--- src/rtl/idiv_pkg.sv ---
// Shared types and helpers for the sequential restoring divider (idiv_seq).
package idiv_pkg;

  typedef enum logic [1:0] {IDIV_IDLE, IDIV_CALC, IDIV_DONE} idiv_state_t;

  // Counter must be able to hold the value WIDTH itself.
  function automatic int idiv_cnt_w(input int width);
    return $clog2(width + 1);
  endfunction

endpackage

--- src/rtl/idiv_step.sv ---
// One restoring-division cell: shift in the next dividend bit, trial-subtract the divisor.
// The kept remainder is always below the divisor, so WIDTH bits suffice between steps.
module idiv_step #(
  parameter int WIDTH = 16
) (
  input  logic [WIDTH-1:0] i_rem,
  input  logic             i_bit,
  input  logic [WIDTH-1:0] i_divisor,
  output logic [WIDTH-1:0] o_rem,
  output logic             o_qbit
);

  logic [WIDTH:0]   w_shift;
  logic [WIDTH-1:0] w_diff;

  assign w_shift = {i_rem, i_bit};
  assign o_qbit  = (w_shift >= {1'b0, i_divisor});
  // Only used when the trial succeeds, where the true difference fits in WIDTH bits.
  assign w_diff  = w_shift[WIDTH-1:0] - i_divisor;
  assign o_rem   = o_qbit ? w_diff : w_shift[WIDTH-1:0];

endmodule

--- src/rtl/idiv_seq.sv ---
// Sequential restoring divider, one quotient bit per clock, start/done handshake.
// Optional two's-complement mode is enabled by defining IDIV_SIGNED_EN.
module idiv_seq
  import idiv_pkg::*;
#(
  parameter int WIDTH = 16
) (
  input  logic             Clock,
  input  logic             Reset,
  input  logic             iStart,
  input  logic [WIDTH-1:0] iDividend,
  input  logic [WIDTH-1:0] iDivisor,
  output logic             oBusy,
  output logic             oDone,
  output logic [WIDTH-1:0] oQuotient,
  output logic [WIDTH-1:0] oRemainder,
  output logic             oDivZero,
  output idiv_state_t      oState
);

  // Handshake: iStart is accepted on any edge where state != CALC (IDLE or DONE);
  // oDone is a one-cycle pulse with results valid that cycle and held afterwards.

  localparam int CW = idiv_cnt_w(WIDTH);

  idiv_state_t      r_state, w_state_nxt;
  logic [CW-1:0]    r_cnt, w_cnt_nxt;
  logic [WIDTH-1:0] r_rem, r_q, r_div, r_quo, r_remo;
  logic             r_dz;
  logic [WIDTH-1:0] w_rem_nxt, w_q_fin, w_dvd_in, w_div_in, w_quo_fix, w_rem_fix;
  logic             w_qbit, w_accept, w_last;

`ifdef IDIV_SIGNED_EN
  logic             r_neg_q, r_neg_r;
  logic [WIDTH-1:0] r_dvd_raw;
  logic             w_dvd_neg, w_div_neg;

  assign w_dvd_neg = iDividend[WIDTH-1];
  assign w_div_neg = iDivisor[WIDTH-1];
  assign w_dvd_in  = w_dvd_neg ? -iDividend : iDividend;
  assign w_div_in  = w_div_neg ? -iDivisor : iDivisor;
  // Divide by zero bypasses the sign fix-up so the raw dividend comes back untouched.
  assign w_quo_fix = (r_div == '0) ? '1 : (r_neg_q ? -w_q_fin : w_q_fin);
  assign w_rem_fix = (r_div == '0) ? r_dvd_raw : (r_neg_r ? -w_rem_nxt : w_rem_nxt);
`else
  assign w_dvd_in  = iDividend;
  assign w_div_in  = iDivisor;
  assign w_quo_fix = w_q_fin;
  assign w_rem_fix = w_rem_nxt;
`endif

  idiv_step #(.WIDTH(WIDTH)) u_step (
    .i_rem     (r_rem),
    .i_bit     (r_q[WIDTH-1]),
    .i_divisor (r_div),
    .o_rem     (w_rem_nxt),
    .o_qbit    (w_qbit)
  );

  assign w_q_fin   = {r_q[WIDTH-2:0], w_qbit};
  assign w_accept  = iStart && (r_state != IDIV_CALC);
  assign w_cnt_nxt = r_cnt + CW'(1);
  assign w_last    = (r_state == IDIV_CALC) && (w_cnt_nxt == CW'(WIDTH));

  always_ff @(posedge Clock or posedge Reset) begin
    if (Reset) r_state <= IDIV_IDLE;
    else       r_state <= w_state_nxt;
  end

  always_comb begin
    w_state_nxt = r_state;
    case (r_state)
      IDIV_IDLE: if (iStart) w_state_nxt = IDIV_CALC;
      IDIV_CALC: if (w_last) w_state_nxt = IDIV_DONE;
      IDIV_DONE: w_state_nxt = iStart ? IDIV_CALC : IDIV_IDLE;
      default:   w_state_nxt = IDIV_IDLE;
    endcase
  end

  always_ff @(posedge Clock or posedge Reset) begin
    if (Reset) begin
      r_rem  <= '0;
      r_q    <= '0;
      r_div  <= '0;
      r_cnt  <= '0;
      r_quo  <= '0;
      r_remo <= '0;
      r_dz   <= 1'b0;
`ifdef IDIV_SIGNED_EN
      r_neg_q   <= 1'b0;
      r_neg_r   <= 1'b0;
      r_dvd_raw <= '0;
`endif
    end else if (w_accept) begin
      r_div <= w_div_in;
      r_q   <= w_dvd_in;
      r_rem <= '0;
      r_cnt <= '0;
      r_dz  <= 1'b0;
`ifdef IDIV_SIGNED_EN
      r_neg_q   <= w_dvd_neg ^ w_div_neg;
      r_neg_r   <= w_dvd_neg;
      r_dvd_raw <= iDividend;
`endif
    end else if (r_state == IDIV_CALC) begin
      r_rem <= w_rem_nxt;
      r_q   <= w_q_fin;
      r_cnt <= w_cnt_nxt;
      // Results land on the edge that enters DONE, so they are valid with oDone.
      if (w_last) begin
        r_quo  <= w_quo_fix;
        r_remo <= w_rem_fix;
        r_dz   <= (r_div == '0);
      end
    end
  end

  assign oBusy      = (r_state == IDIV_CALC);
  assign oDone      = (r_state == IDIV_DONE);
  assign oQuotient  = r_quo;
  assign oRemainder = r_remo;
  assign oDivZero   = r_dz;
  assign oState     = r_state;

endmodule

--- config.mk ---
export PLATFORM = ihp-sg13g2
export DESIGN_NAME = idiv_seq
export DESIGN_NICKNAME = d
export VERILOG_FILES = /design/src/rtl/idiv_pkg.sv /design/src/rtl/idiv_step.sv /design/src/rtl/idiv_seq.sv
export SDC_FILE = /design/constraint.sdc
export NUM_CORES = 1
export LEC_CHECK = 0
export BUFFER_PORTS_ARGS = -buffer_cell sg13g2_buf_4
export CAP_MARGIN = 20
export CORE_MARGIN = 20
export CORE_UTILIZATION = 63
export DETAILED_ROUTE_END_ITERATION = 6
export GPL_TIMING_DRIVEN = 0
export PLACE_DENSITY_LB_ADDON = 0.15
export SYNTH_ARGS = -nofsm -noshare
export SYNTH_HDL_FRONTEND = slang
export SYNTH_SLANG_ARGS = --single-unit
--- constraint.sdc ---
create_clock -name Clock -period 3.2 [get_ports Clock]
set_clock_uncertainty 0.1 [all_clocks]
set_input_delay 0.48 -clock Clock [delete_from_list [all_inputs] [get_ports Clock]]
set_output_delay 0.48 -clock Clock [all_outputs]
set_load 0.05 [all_outputs]
==> impl_metrics.csv, run 1 <==
group,metric,value,unit
pwr,irDropWorstVdd,6.18,mV
place,place.gp.congestion,0.520,
layout,syn2layout_area_growth,19.8,%
layout,nNetsFinal,707,
layout,design_area,0.0108,mm^2
synth,synthTopCellsByCount,"88 x dfrbpq_1, 64 x o21ai_1, 48 x nand2_1",
place,placed_area,0.0103,mm^2
worst_setup_path,crit_fanout,8,
synth,synth_area,0.00899,mm^2
synth,synth_area_leaders,"dfrbpq_1 48%, mux2_1 6.9%, o21ai_1 6.5%, nand2_1 3.9%, a21oi_1 3.3%",
synth,synth_seq_cells,88,
place,place_hpwl,15400,um
route,dr_total_vias,4444,
synth,synth_top_area_cell,"dfrbpq_1",
route,wl_per_cell,29.1,um
clocking,root_buffer,"buf_4",
route,wl_metal2,9650,um
sta,maxSlewViolCount,0,
sta,fmaxAchievable,0.391,GHz
clocking,cts_buffer_depth,2,
clocking,cts_tree,"done",
synth,synth.most_common_cell,"dfrbpq_1",
floorplan,core.rowCount,30,
clocking,numClockSinks,88,
run,max_cap_violations,0,
grt,track_usage,10.4,%
floorplan,ios,72,
run_status,run_status,"finished, violations left",
worst_setup_path,required,3300,ps
synth,dominantRegCellSynth,"dfrbpq_1",
clocking,cts-htree-levels,4,
place,portBuffers,70,
synth,netlist_instances,538,
route,dr.pass1.iters,4,
sta,final-hold-violation-count,0,
sta,fin_crit,2560,ps
synth,synth_top_area_share,48.0,%
layout,final-instance-count-excl-fill,678,
worst_setup_path,end_kind,"register",
floorplan,die_width,159,um
grt,grt_overflow_total,0,
grt,grt_pass1_vias,4434,
run_status,violations,"max-fanout violations",
synth,synth_warnings,1,
clocking,cts_hold_buf,0,
synth,syn-num-nets,573,
route,drc,0,
worst_setup_path,path_cells,"buf_8, buf_1, nor2b_2, a221oi_1, a221oi_1, o21ai_1, a21o_1, a22oi_1, buf_4, buf_8, buf_1, nand3_1, xor2_1, o21ai_1",
worst_setup_path,slowest_stage,"a221oi_1",
route,dr.max_layer_used,"Metal5",
sta,drv_fanout,1,
sta,rsz0062_at_grt,"no",
sta,relSlewSlack,84.9,%
floorplan,fp.dieArea,0.0254,mm^2
floorplan,n_tap_cell,0,
grt,grt_start_max_net_pins,17,
synth,synth-seq-area-share,48.0,%
worst_setup_path,startpoint_type,"register",
floorplan,die_h,159,um
sta,post-route-period-util,80.0,%
synth,syn_area_per_cell,16.7,um^2
route,wl_metal4,1110,um
floorplan,initial_utilization,66.6,%
grt,grt_pass1_wl,30400,um
route,ant_nets,0,
route,drt-vias-per-instance,6.55,
clocking,cts_inserted_buffers,17,
pwr,p_leak,250,nW
worst_setup_path,arrival,2660,ps
sta,setup_violations,0,
clocking,postCtsSetupRepairBufs,0,
floorplan,core_area,0.0135,mm^2
pwr,powerDensity,541,mW/mm^2
clocking,clk_pin_slew_worst_paths,40,ps
hold_path,hold_class,"register to register",
grt,antenna_found_initial,0,
route,wl,19700,um
layout,drive_above_1_share,16.4,%
synth,ys_types,34,
worst_setup_path,crit_path_max_incr_delay,370,ps
route,route.metal3.wl,8930,um
layout,antennaDiodeCount,0,
clocking,cts_resized,0,
route,initialDrtViolationCount,388,
worst_setup_path,path_class,"register to register",
clocking,insertion_delay,340,ps
place,dp.cells,652,
sta,fin_setup_tns,0,ps
sta,worstMarginPinSlew,377,ps
==> power by group <==
group / internal, mW / switching [mW]
Clock: 0.385 / 0.293
Sequential: 2.11 / 0.232
Combinational: 1.21 / 1.59
==> stage by stage <==
stage	hold WS (ps)	power, mW	setup WS, ps	util, %
global placement	174	4.91	323	74.1
global route	198	6.13	456	79.8
CTS	190	5.79	708	79.7
detailed placement	180	5.10	731	76.5
finish	184	5.82	640	79.8
floorplan	170	4.31	891	-
==> registers in the layout, indices dropped and copies added, names as in the netlist <==
name / flops
r_div: 16
r_cnt: 5
oRemainder: 16
oState: 2
oDivZero: 1
r_q: 16
r_rem: 16
oQuotient: 16
==> logic make-up (layout without fill, tap and decap cells) <==
kind of cell,after synthesis,after routing,synth area share [%]
AOI/OAI and AO/OA,121,121,13.3
xor gates and xnor gates,27,27,4.36
buffers and inverters,62,202,6.14
DFF,88,88,48.0
muxes,34,34,6.86
and+or+nand+nor,206,206,21.4
==> layout by cell type (no fill, tap or decap), types with 8 or more instances in the layout <==
cell,count
nor2_1,12
mux2_1,34
a221oi_1,10
xnor2_1,17
nand3_1,24
o21ai_1,64
buf_4,76
nand2_1,48
nand3b_1,17
inv_1,25
a21oi_1,33
nand4_1,10
dfrbpq_1,88
buf_2,8
nand2b_1,27
nor3_1,8
buf_8,21
buf_1,72
nor2b_1,30
xor2_1,10
==> final timing paths <==
check,to,startpoint,depth (start not counted),slack (ps)
worst min register to register,oRemainder[4]$_DFFE_PP0P_,oRemainder[4]$_DFFE_PP0P_,2,180
max in group asynchronous,r_q[10]$_DFFE_PP0P_,Reset,6,1870
min in group asynchronous,r_q[8]$_DFFE_PP0P_,Reset,4,600
worst max-delay path,r_rem[5]$_DFFE_PP0P_,r_rem[6]$_DFFE_PP0P_,14,640
worst max register to register,r_rem[5]$_DFFE_PP0P_,r_rem[6]$_DFFE_PP0P_,14,640
worst min-delay path,oRemainder[4]$_DFFE_PP0P_,oRemainder[4]$_DFFE_PP0P_,2,180
==> cell type report <==
class,instances,area (um^2)
Buffer,45,459
Clock inverter,8,43.5
Fill cell,552,2730
Clock buffer,17,392
Timing Repair Buffer,115,1340
Inverter,17,92.5
Multi-Input combinational cell,388,4130
Sequential cell,88,4310
==> layer usage <==
metal / up-vias / track usage, %
Metal4: 2 / 0.248
Metal2: 2022 / 25.9
Metal3: 195 / 16.7
Metal1: 2225 / -
Metal5: - / 0
==> critical path, delay by kind of cell (launching register included) <==
kind                      cells  cell delay (ps)
and+or+nand+nor               2              310
xor gates and xnor gates      1              160
buffers and inverters         5              680
DFF                           1              200
AOI/OAI and AO/OA             6              970
Power figures use the tool's default switching activity.
==> run 2: changes to the inputs <==
--- a/config.mk
+++ b/config.mk
@@ -5,10 +5,11 @@
 export SDC_FILE = /design/constraint.sdc
 export NUM_CORES = 1
 export LEC_CHECK = 0
+export ABC_AREA = 1
 export BUFFER_PORTS_ARGS = -buffer_cell sg13g2_buf_4
 export CAP_MARGIN = 20
 export CORE_MARGIN = 20
-export CORE_UTILIZATION = 63
+export CORE_UTILIZATION = 57
 export DETAILED_ROUTE_END_ITERATION = 6
 export GPL_TIMING_DRIVEN = 0
 export PLACE_DENSITY_LB_ADDON = 0.15
==> constraint.sdc (replaced) <==
create_clock -name Clock -period 2.4 [get_ports Clock]
set_clock_uncertainty 0.1 [all_clocks]
set_input_delay 0.36 -clock Clock [delete_from_list [all_inputs] [get_ports Clock]]
set_output_delay 0.36 -clock Clock [all_outputs]
set_load 0.05 [all_outputs]
==> run 2 against run 1 <==
The flow finishes with violations (max-fanout violations, negative setup slack). Synthesized cell count shrank 5.4%. Via count is 6.6% higher. Global-route usage is 0.97 points higher. Power increased by 37%. Critical path depth is 9 higher. Utilization decreased by 0.72 points. Critical path type unchanged. Largest cell class unchanged.
==> impl_metrics.csv, run 2 <==
group,metric,value,unit
clocking,numClockSinks,88,
synth,dominantRegCellSynth,"dfrbpq_1",
route,wl_per_cell,28.8,um
sta,rsz0062_at_grt,"yes",
grt,grt_pass1_wl,32900,um
synth,synth_top_area_cell,"dfrbpq_1",
layout,antennaDiodeCount,0,
worst_setup_path,required,2510,ps
sta,final-hold-violation-count,0,
worst_setup_path,slowest_stage,"dfrbpq_2",
worst_setup_path,path_class,"register to register",
sta,setup_violations,32,
layout,final-instance-count-excl-fill,736,
layout,nNetsFinal,765,
place,place.gp.congestion,0.503,
pwr,p_leak,266,nW
clocking,clk_pin_slew_worst_paths,40,ps
floorplan,core.rowCount,30,
sta,maxSlewViolCount,0,
sta,drv_fanout,1,
route,drc,0,
synth,synth_area,0.00805,mm^2
floorplan,die_width,159,um
floorplan,ios,72,
grt,grt_pass1_vias,4738,
synth,syn_area_per_cell,15.8,um^2
sta,fin_ws,-244,ps
synth,synth_area_leaders,"dfrbpq_1 54%, nand2_1 10%, nand3_1 6.4%, nand2_2 3.6%, inv_1 3.4%",
synth,synth_warnings,1,
worst_setup_path,arrival,2760,ps
place,portBuffers,71,
place,place_hpwl,12900,um
synth,synth.most_common_cell,"nand2_1",
pwr,p_total,8.00,mW
route,wl,21200,um
sta,fmaxAchievable,0.378,GHz
grt,track_usage,11.4,%
route,dr.pass1.iters,5,
clocking,cts_inserted_buffers,17,
floorplan,n_tap_cell,0,
worst_setup_path,end_kind,"register",
pwr,irDropWorstVdd,16.9,mV
hold_path,min_path_cells,3,
layout,layout_common_cells,"140 x buf_1, 109 x nand2_1, 84 x dfrbpq_1",
route,initialDrtViolationCount,571,
synth,syn-num-nets,544,
layout,drive_above_1_share,19.0,%
worst_setup_path,startpoint_type,"register",
clocking,insertion_delay,340,ps
sta,worstMarginPinSlew,292,ps
floorplan,die_h,159,um
route,ant_nets,0,
layout,final_common_cell,"buf_1",
pwr,powerDensity,752,mW/mm^2
synth,netlist_instances,509,
worst_setup_path,crit_path_max_incr_delay,220,ps
synth,synth-seq-area-share,53.5,%
hold_path,hold_class,"input port to register",
run_status,violations,"max-fanout violations, negative setup slack",
sta,relSlewSlack,88.3,%
floorplan,core_area,0.0134,mm^2
worst_setup_path,r2r_setup_slack,-240,ps
clocking,cts_tree,"done",
clocking,cts_buffer_depth,2,
grt,grt_overflow_total,0,
run_status,run_status,"finished, violations left",
layout,syn2layout_area_growth,32.0,%
place,dp.cells,613,
worst_setup_path,ff2ff_path_depth,23,
grt,grt_start_max_net_pins,17,
sta,post-route-period-util,110,%
grt,antenna_found_initial,0,
synth,synthTopCellsByCount,"113 x nand2_1, 88 x dfrbpq_1, 57 x nand3_1",
worst_setup_path,crit_fanout,6,
layout,final_util,79.1,%
floorplan,initial_utilization,59.9,%
run,max_cap_violations,0,
clocking,root_buffer,"buf_4",
route,drt-vias-per-instance,6.43,
floorplan,fp.dieArea,0.0252,mm^2
route,dr_total_vias,4736,
sta,fin_crit,2640,ps
synth,ys_types,26,
synth,synth_seq_cells,88,
clocking,cts-htree-levels,4,
synth,synth_top_area_share,53.5,%
worst_setup_path,path_cells,"nor2_2, o21ai_1, nand2_2, nand2_2, nand2_2, nand3_1, nand3_1, nand2_2, nand3_1, nand2_2, nand3_1, nand2_2, nand3_1, nand2_2, nand3_1, nand2_2, nand3_1, nand2_2, buf_16, buf_1, nand3_1, nand3_1, nand2_1",
==> run 2: cell types whose count changed after synthesis, sizes merged, moves of 18 or more <==
cell   delta
nand2    +90
buf      -24
nor2     +18
mux2     -19
nand3    +33
nor2b    -28
inv      +36
o21ai    -35
==> run 2: power by group <==
group | switching (mW) | internal, mW | total, mW
Clock | 0.396 | 0.513 | 0.910
Combinational | 2.15 | 1.66 | 3.81
Sequential | 0.340 | 2.94 | 3.28
==> run 2: critical path, delay by kind of cell, from the launching register on <==
family	cells	cell delay, ps
and+or+nand+nor	20	1820
buffers and inverters	2	240
DFF	1	220
AOI/OAI and AO/OA	1	150
==> run 2: kinds of logic (layout without fill, tap and decap cells) <==
group                     Yosys count  count (layout)  synth area share (%)
and+or+nand+nor                   249             249                  25.6
DFF                                88              88                  53.5
buffers and inverters              74             301                  6.71
AOI/OAI and AO/OA                  65              65                  7.52
xor gates and xnor gates           18              18                  3.24
muxes                              15              15                  3.38
==> run 2: final cells by class <==
| class | count | area [um^2] |
|---|---|---|
| Inverter | 53 | 328 |
| Multi-Input combinational cell | 347 | 3220 |
| Timing Repair Buffer | 203 | 2120 |
| Clock inverter | 8 | 43.5 |
| Clock buffer | 17 | 392 |
| Sequential cell | 88 | 4320 |
| Fill cell | 518 | 2820 |
| Buffer | 20 | 205 |
==> run 2: metrics by stage <==
stage / area, um^2 / setup slack, ps / hold slack [ps] / setup TNS (ps)
after floorplan: 8050 / 211 / 165 / 0
after global placement: 9080 / -397 / 176 / -32740
after detailed placement: 9320 / -447 / 184 / -10890
after CTS: 10600 / 10.3 / 87.7 / 0
after global routing: 10600 / -444 / 75.2 / -11040
final: 10600 / -244 / 97.2 / -4540
==> run 2: routing by layer <==
metal	vias to the layer above	GRT usage [%]	routed length, um
Metal1	2160	-	-
Metal2	2173	28.7	10200
Metal3	380	15.9	8170
Metal4	23	2.93	2690
Metal5	-	0	113
==> run 2: final timing paths <==
kind | start | end
worst min register to register | oRemainder[15]$_DFFE_PP0P_ | oRemainder[15]$_DFFE_PP0P_
min in group asynchronous | Reset | r_q[4]$_DFFE_PP0P_
max in group asynchronous | Reset | oDivZero$_DFFE_PP0P_
worst min-delay path | iDivisor[14] | r_div[14]$_DFFE_PP0P_
worst max register to register | r_q[15]$_DFFE_PP0P_ | r_rem[0]$_DFFE_PP0P_
worst max-delay path | r_q[15]$_DFFE_PP0P_ | r_rem[0]$_DFFE_PP0P_
==> run 2: timing repair <==
action | 4_1_cts | 5_1_grt
setup buffers | 107 | 21
setup endpoints to repair | 32 | 34
hold buffers | 0 | 0
gates resized for setup | 16 | 8
pin swaps | 8 | 15
cloned | 0 | 0
==> run 3: changes to the inputs <==
--- a/config.mk
+++ b/config.mk
@@ -10,9 +10,11 @@
 export CAP_MARGIN = 20
 export CORE_MARGIN = 20
 export CORE_UTILIZATION = 57
+export CTS_BUF_LIST = sg13g2_buf_16
 export DETAILED_ROUTE_END_ITERATION = 6
 export GPL_TIMING_DRIVEN = 0
 export PLACE_DENSITY_LB_ADDON = 0.15
+export RECOVER_POWER = 50
 export SYNTH_ARGS = -nofsm -noshare
 export SYNTH_HDL_FRONTEND = slang
 export SYNTH_SLANG_ARGS = --single-unit
==> run 3 against run 2 <==
The flow still finishes with violations (max-fanout violations, negative setup slack). Utilization up 0.96 points. Count of clock-buffer cells in the layout unchanged. Combinational power down 2%. Largest cell class unchanged. Register-to-register slack worse by 80 ps.
==> impl_metrics.csv, run 3 (synthesized netlist as in run 2, its figures left out) <==
group,metric,value,unit
route,route.metal3.wl,8670,um
floorplan,core_area,0.0134,mm^2
floorplan,ios,72,
clocking,root_buffer,"buf_16",
hold_path,hold_class,"register to register",
place,place_hpwl,12900,um
worst_setup_path,arrival,2700,ps
layout,antennaDiodeCount,0,
worst_setup_path,ff2ff_path_depth,26,
place,place.gp.congestion,0.503,
run_status,run_status,"finished, violations left",
pwr,irDropWorstVdd,16.8,mV
grt,track_usage,11.3,%
sta,post-route-period-util,113,%
pwr,p_leak,269,nW
floorplan,fp.dieArea,0.0252,mm^2
sta,maxSlewViolCount,0,
worst_setup_path,r2r_setup_slack,-320,ps
floorplan,n_tap_cell,0,
layout,nNetsFinal,765,
grt,antenna_found_initial,0,
sta,final-hold-violation-count,0,
route,ant_nets,0,
sta,setup_violations,32,
worst_setup_path,end_kind,"register",
route,initialDrtViolationCount,444,
route,dr.pass1.iters,5,
route,wl,21900,um
layout,final-instance-count-excl-fill,736,
place,portBuffers,71,
sta,fin_crit,2720,ps
worst_setup_path,required,2380,ps
clocking,insertion_delay,220,ps
sta,fin_ws,-320,ps
route,drc,0,
clocking,cts_tree,"done",
sta,relSlewSlack,87.3,%
sta,worstMarginPinSlew,319,ps
sta,rsz0062_at_grt,"yes",
clocking,cts_buffer_depth,2,
worst_setup_path,startpoint,"r_div[0]$_DFFE_PP0P_",
clocking,clk_pin_slew_worst_paths,30,ps
run,max_cap_violations,0,
worst_setup_path,crit_fanout,4,
floorplan,die_width,159,um
grt,grt_pass1_vias,4528,
worst_setup_path,r2r-end,"oRemainder[0]$_DFFE_PP0P_",
grt,grt_overflow_total,0,
floorplan,initial_utilization,59.9,%
layout,final_common_cell,"buf_1",
layout,drive_above_1_share,14.0,%
route,wl_metal4,2540,um
route,wl_per_cell,29.7,um
layout,layout_common_cells,"177 x buf_1, 108 x nand2_1, 84 x dfrbpq_1",
sta,fmaxAchievable,0.368,GHz
clocking,cts-htree-levels,4,
floorplan,die_h,159,um
route,wl_metal2,10600,um
worst_setup_path,slowest_stage,"dfrbpq_2",
route,dr_total_vias,4833,
worst_setup_path,crit_path_max_incr_delay,200,ps
run_status,violations,"max-fanout violations, negative setup slack",
grt,grt_start_max_net_pins,17,
grt,grt_pass1_wl,32100,um
worst_setup_path,crit_path_end,"oRemainder[0]$_DFFE_PP0P_",
place,dp.cells,613,
worst_setup_path,reg2reg_from,"r_div[0]$_DFFE_PP0P_",
pwr,p_total,8.50,mW
worst_setup_path,startpoint_type,"register",
worst_setup_path,path_class,"register to register",
floorplan,core.rowCount,30,
layout,syn2layout_area_growth,33.6,%
pwr,powerDensity,790,mW/mm^2
route,drt-vias-per-instance,6.57,
clocking,cts_inserted_buffers,17,
clocking,numClockSinks,88,
sta,drv_fanout,1,
[run 3: changes by cell type in the layout (fill, tap and decap cells not counted), moves of 15 or more]
cell / before / now
buf_8: 17 / 2
buf_1: 140 / 177
buf_4: 74 / 35
buf_16: 4 / 21
[run 3: report_power, final]
group / internal (mW) / switching (mW) / total, mW
clock: 1.03 / 0.477 / 1.51
sequential: 2.94 / 0.327 / 3.27
combinational: 1.52 / 2.20 / 3.72
[run 3: stage by stage]
| stage | worst slack (ps) | hold slack (ps) | TNS, ps | util, % | cell area, um^2 |
|---|---|---|---|---|---|
| after floorplan | 211 | 165 | 0 | - | 8050 |
| after global placement | -397 | 176 | -32740 | 67.6 | 9080 |
| after detailed placement | -447 | 184 | -10890 | 69.4 | 9320 |
| after CTS | 7.04 | 193 | 0 | 81.1 | 10900 |
| after global routing | -463 | 200 | -12650 | 80.0 | 10800 |
| final | -320 | 188 | -6810 | 80.0 | 10800 |
[run 3: how the worst min path moves through the flow]
| stage | from | end | slack [ps] | cells past startpoint |
|---|---|---|---|---|
| floorplan | r_cnt[3]$_DFFE_PP0P_ | r_cnt[3]$_DFFE_PP0P_ | 160 | 2 |
| global placement | r_cnt[3]$_DFFE_PP0P_ | r_cnt[3]$_DFFE_PP0P_ | 180 | 2 |
| detailed placement | r_cnt[3]$_DFFE_PP0P_ | r_cnt[3]$_DFFE_PP0P_ | 180 | 2 |
| CTS | oRemainder[15]$_DFFE_PP0P_ | oRemainder[15]$_DFFE_PP0P_ | 190 | 2 |
| global route | oRemainder[15]$_DFFE_PP0P_ | oRemainder[15]$_DFFE_PP0P_ | 200 | 2 |
| finish | oRemainder[15]$_DFFE_PP0P_ | oRemainder[15]$_DFFE_PP0P_ | 190 | 2 |
[run 3: layout make-up]
cell class | instances | area, um^2
clock buffers | 17 | 771
inverters | 53 | 328
repair buffers | 203 | 1870
flip-flops and latches | 88 | 4320
fillers | 480 | 2690
multi-input cells | 347 | 3220
plain buffers | 20 | 205
clock inverters | 8 | 43.5
[run 3: worst max-delay path, delay by kind of cell (launching register included)]
kind / cells / cell delay (ps)
AO/OA/AOI/OAI: 1 / 190
AND/OR/NAND/NOR: 20 / 1730
buffers and inverters: 5 / 360
flip-flops: 1 / 200
[run 3: timing repair]
item	in CTS	in global routing
setup endpoints to repair	32	32
resized for setup	13	12
hold buffers	0	0
pin swaps	8	10
setup buffers	100	18
hold endpoints to repair	0	0
[run 3: routing by layer]
metal | up-vias | GRT usage [%] | part of all wire (%)
Metal2 | 2287 | 29.4 | 49
Metal3 | 380 | 15.7 | 40
Metal1 | 2160 | - | -
Metal4 | 6 | 1.86 | 12
Metal5 | - | 0 | 0.17
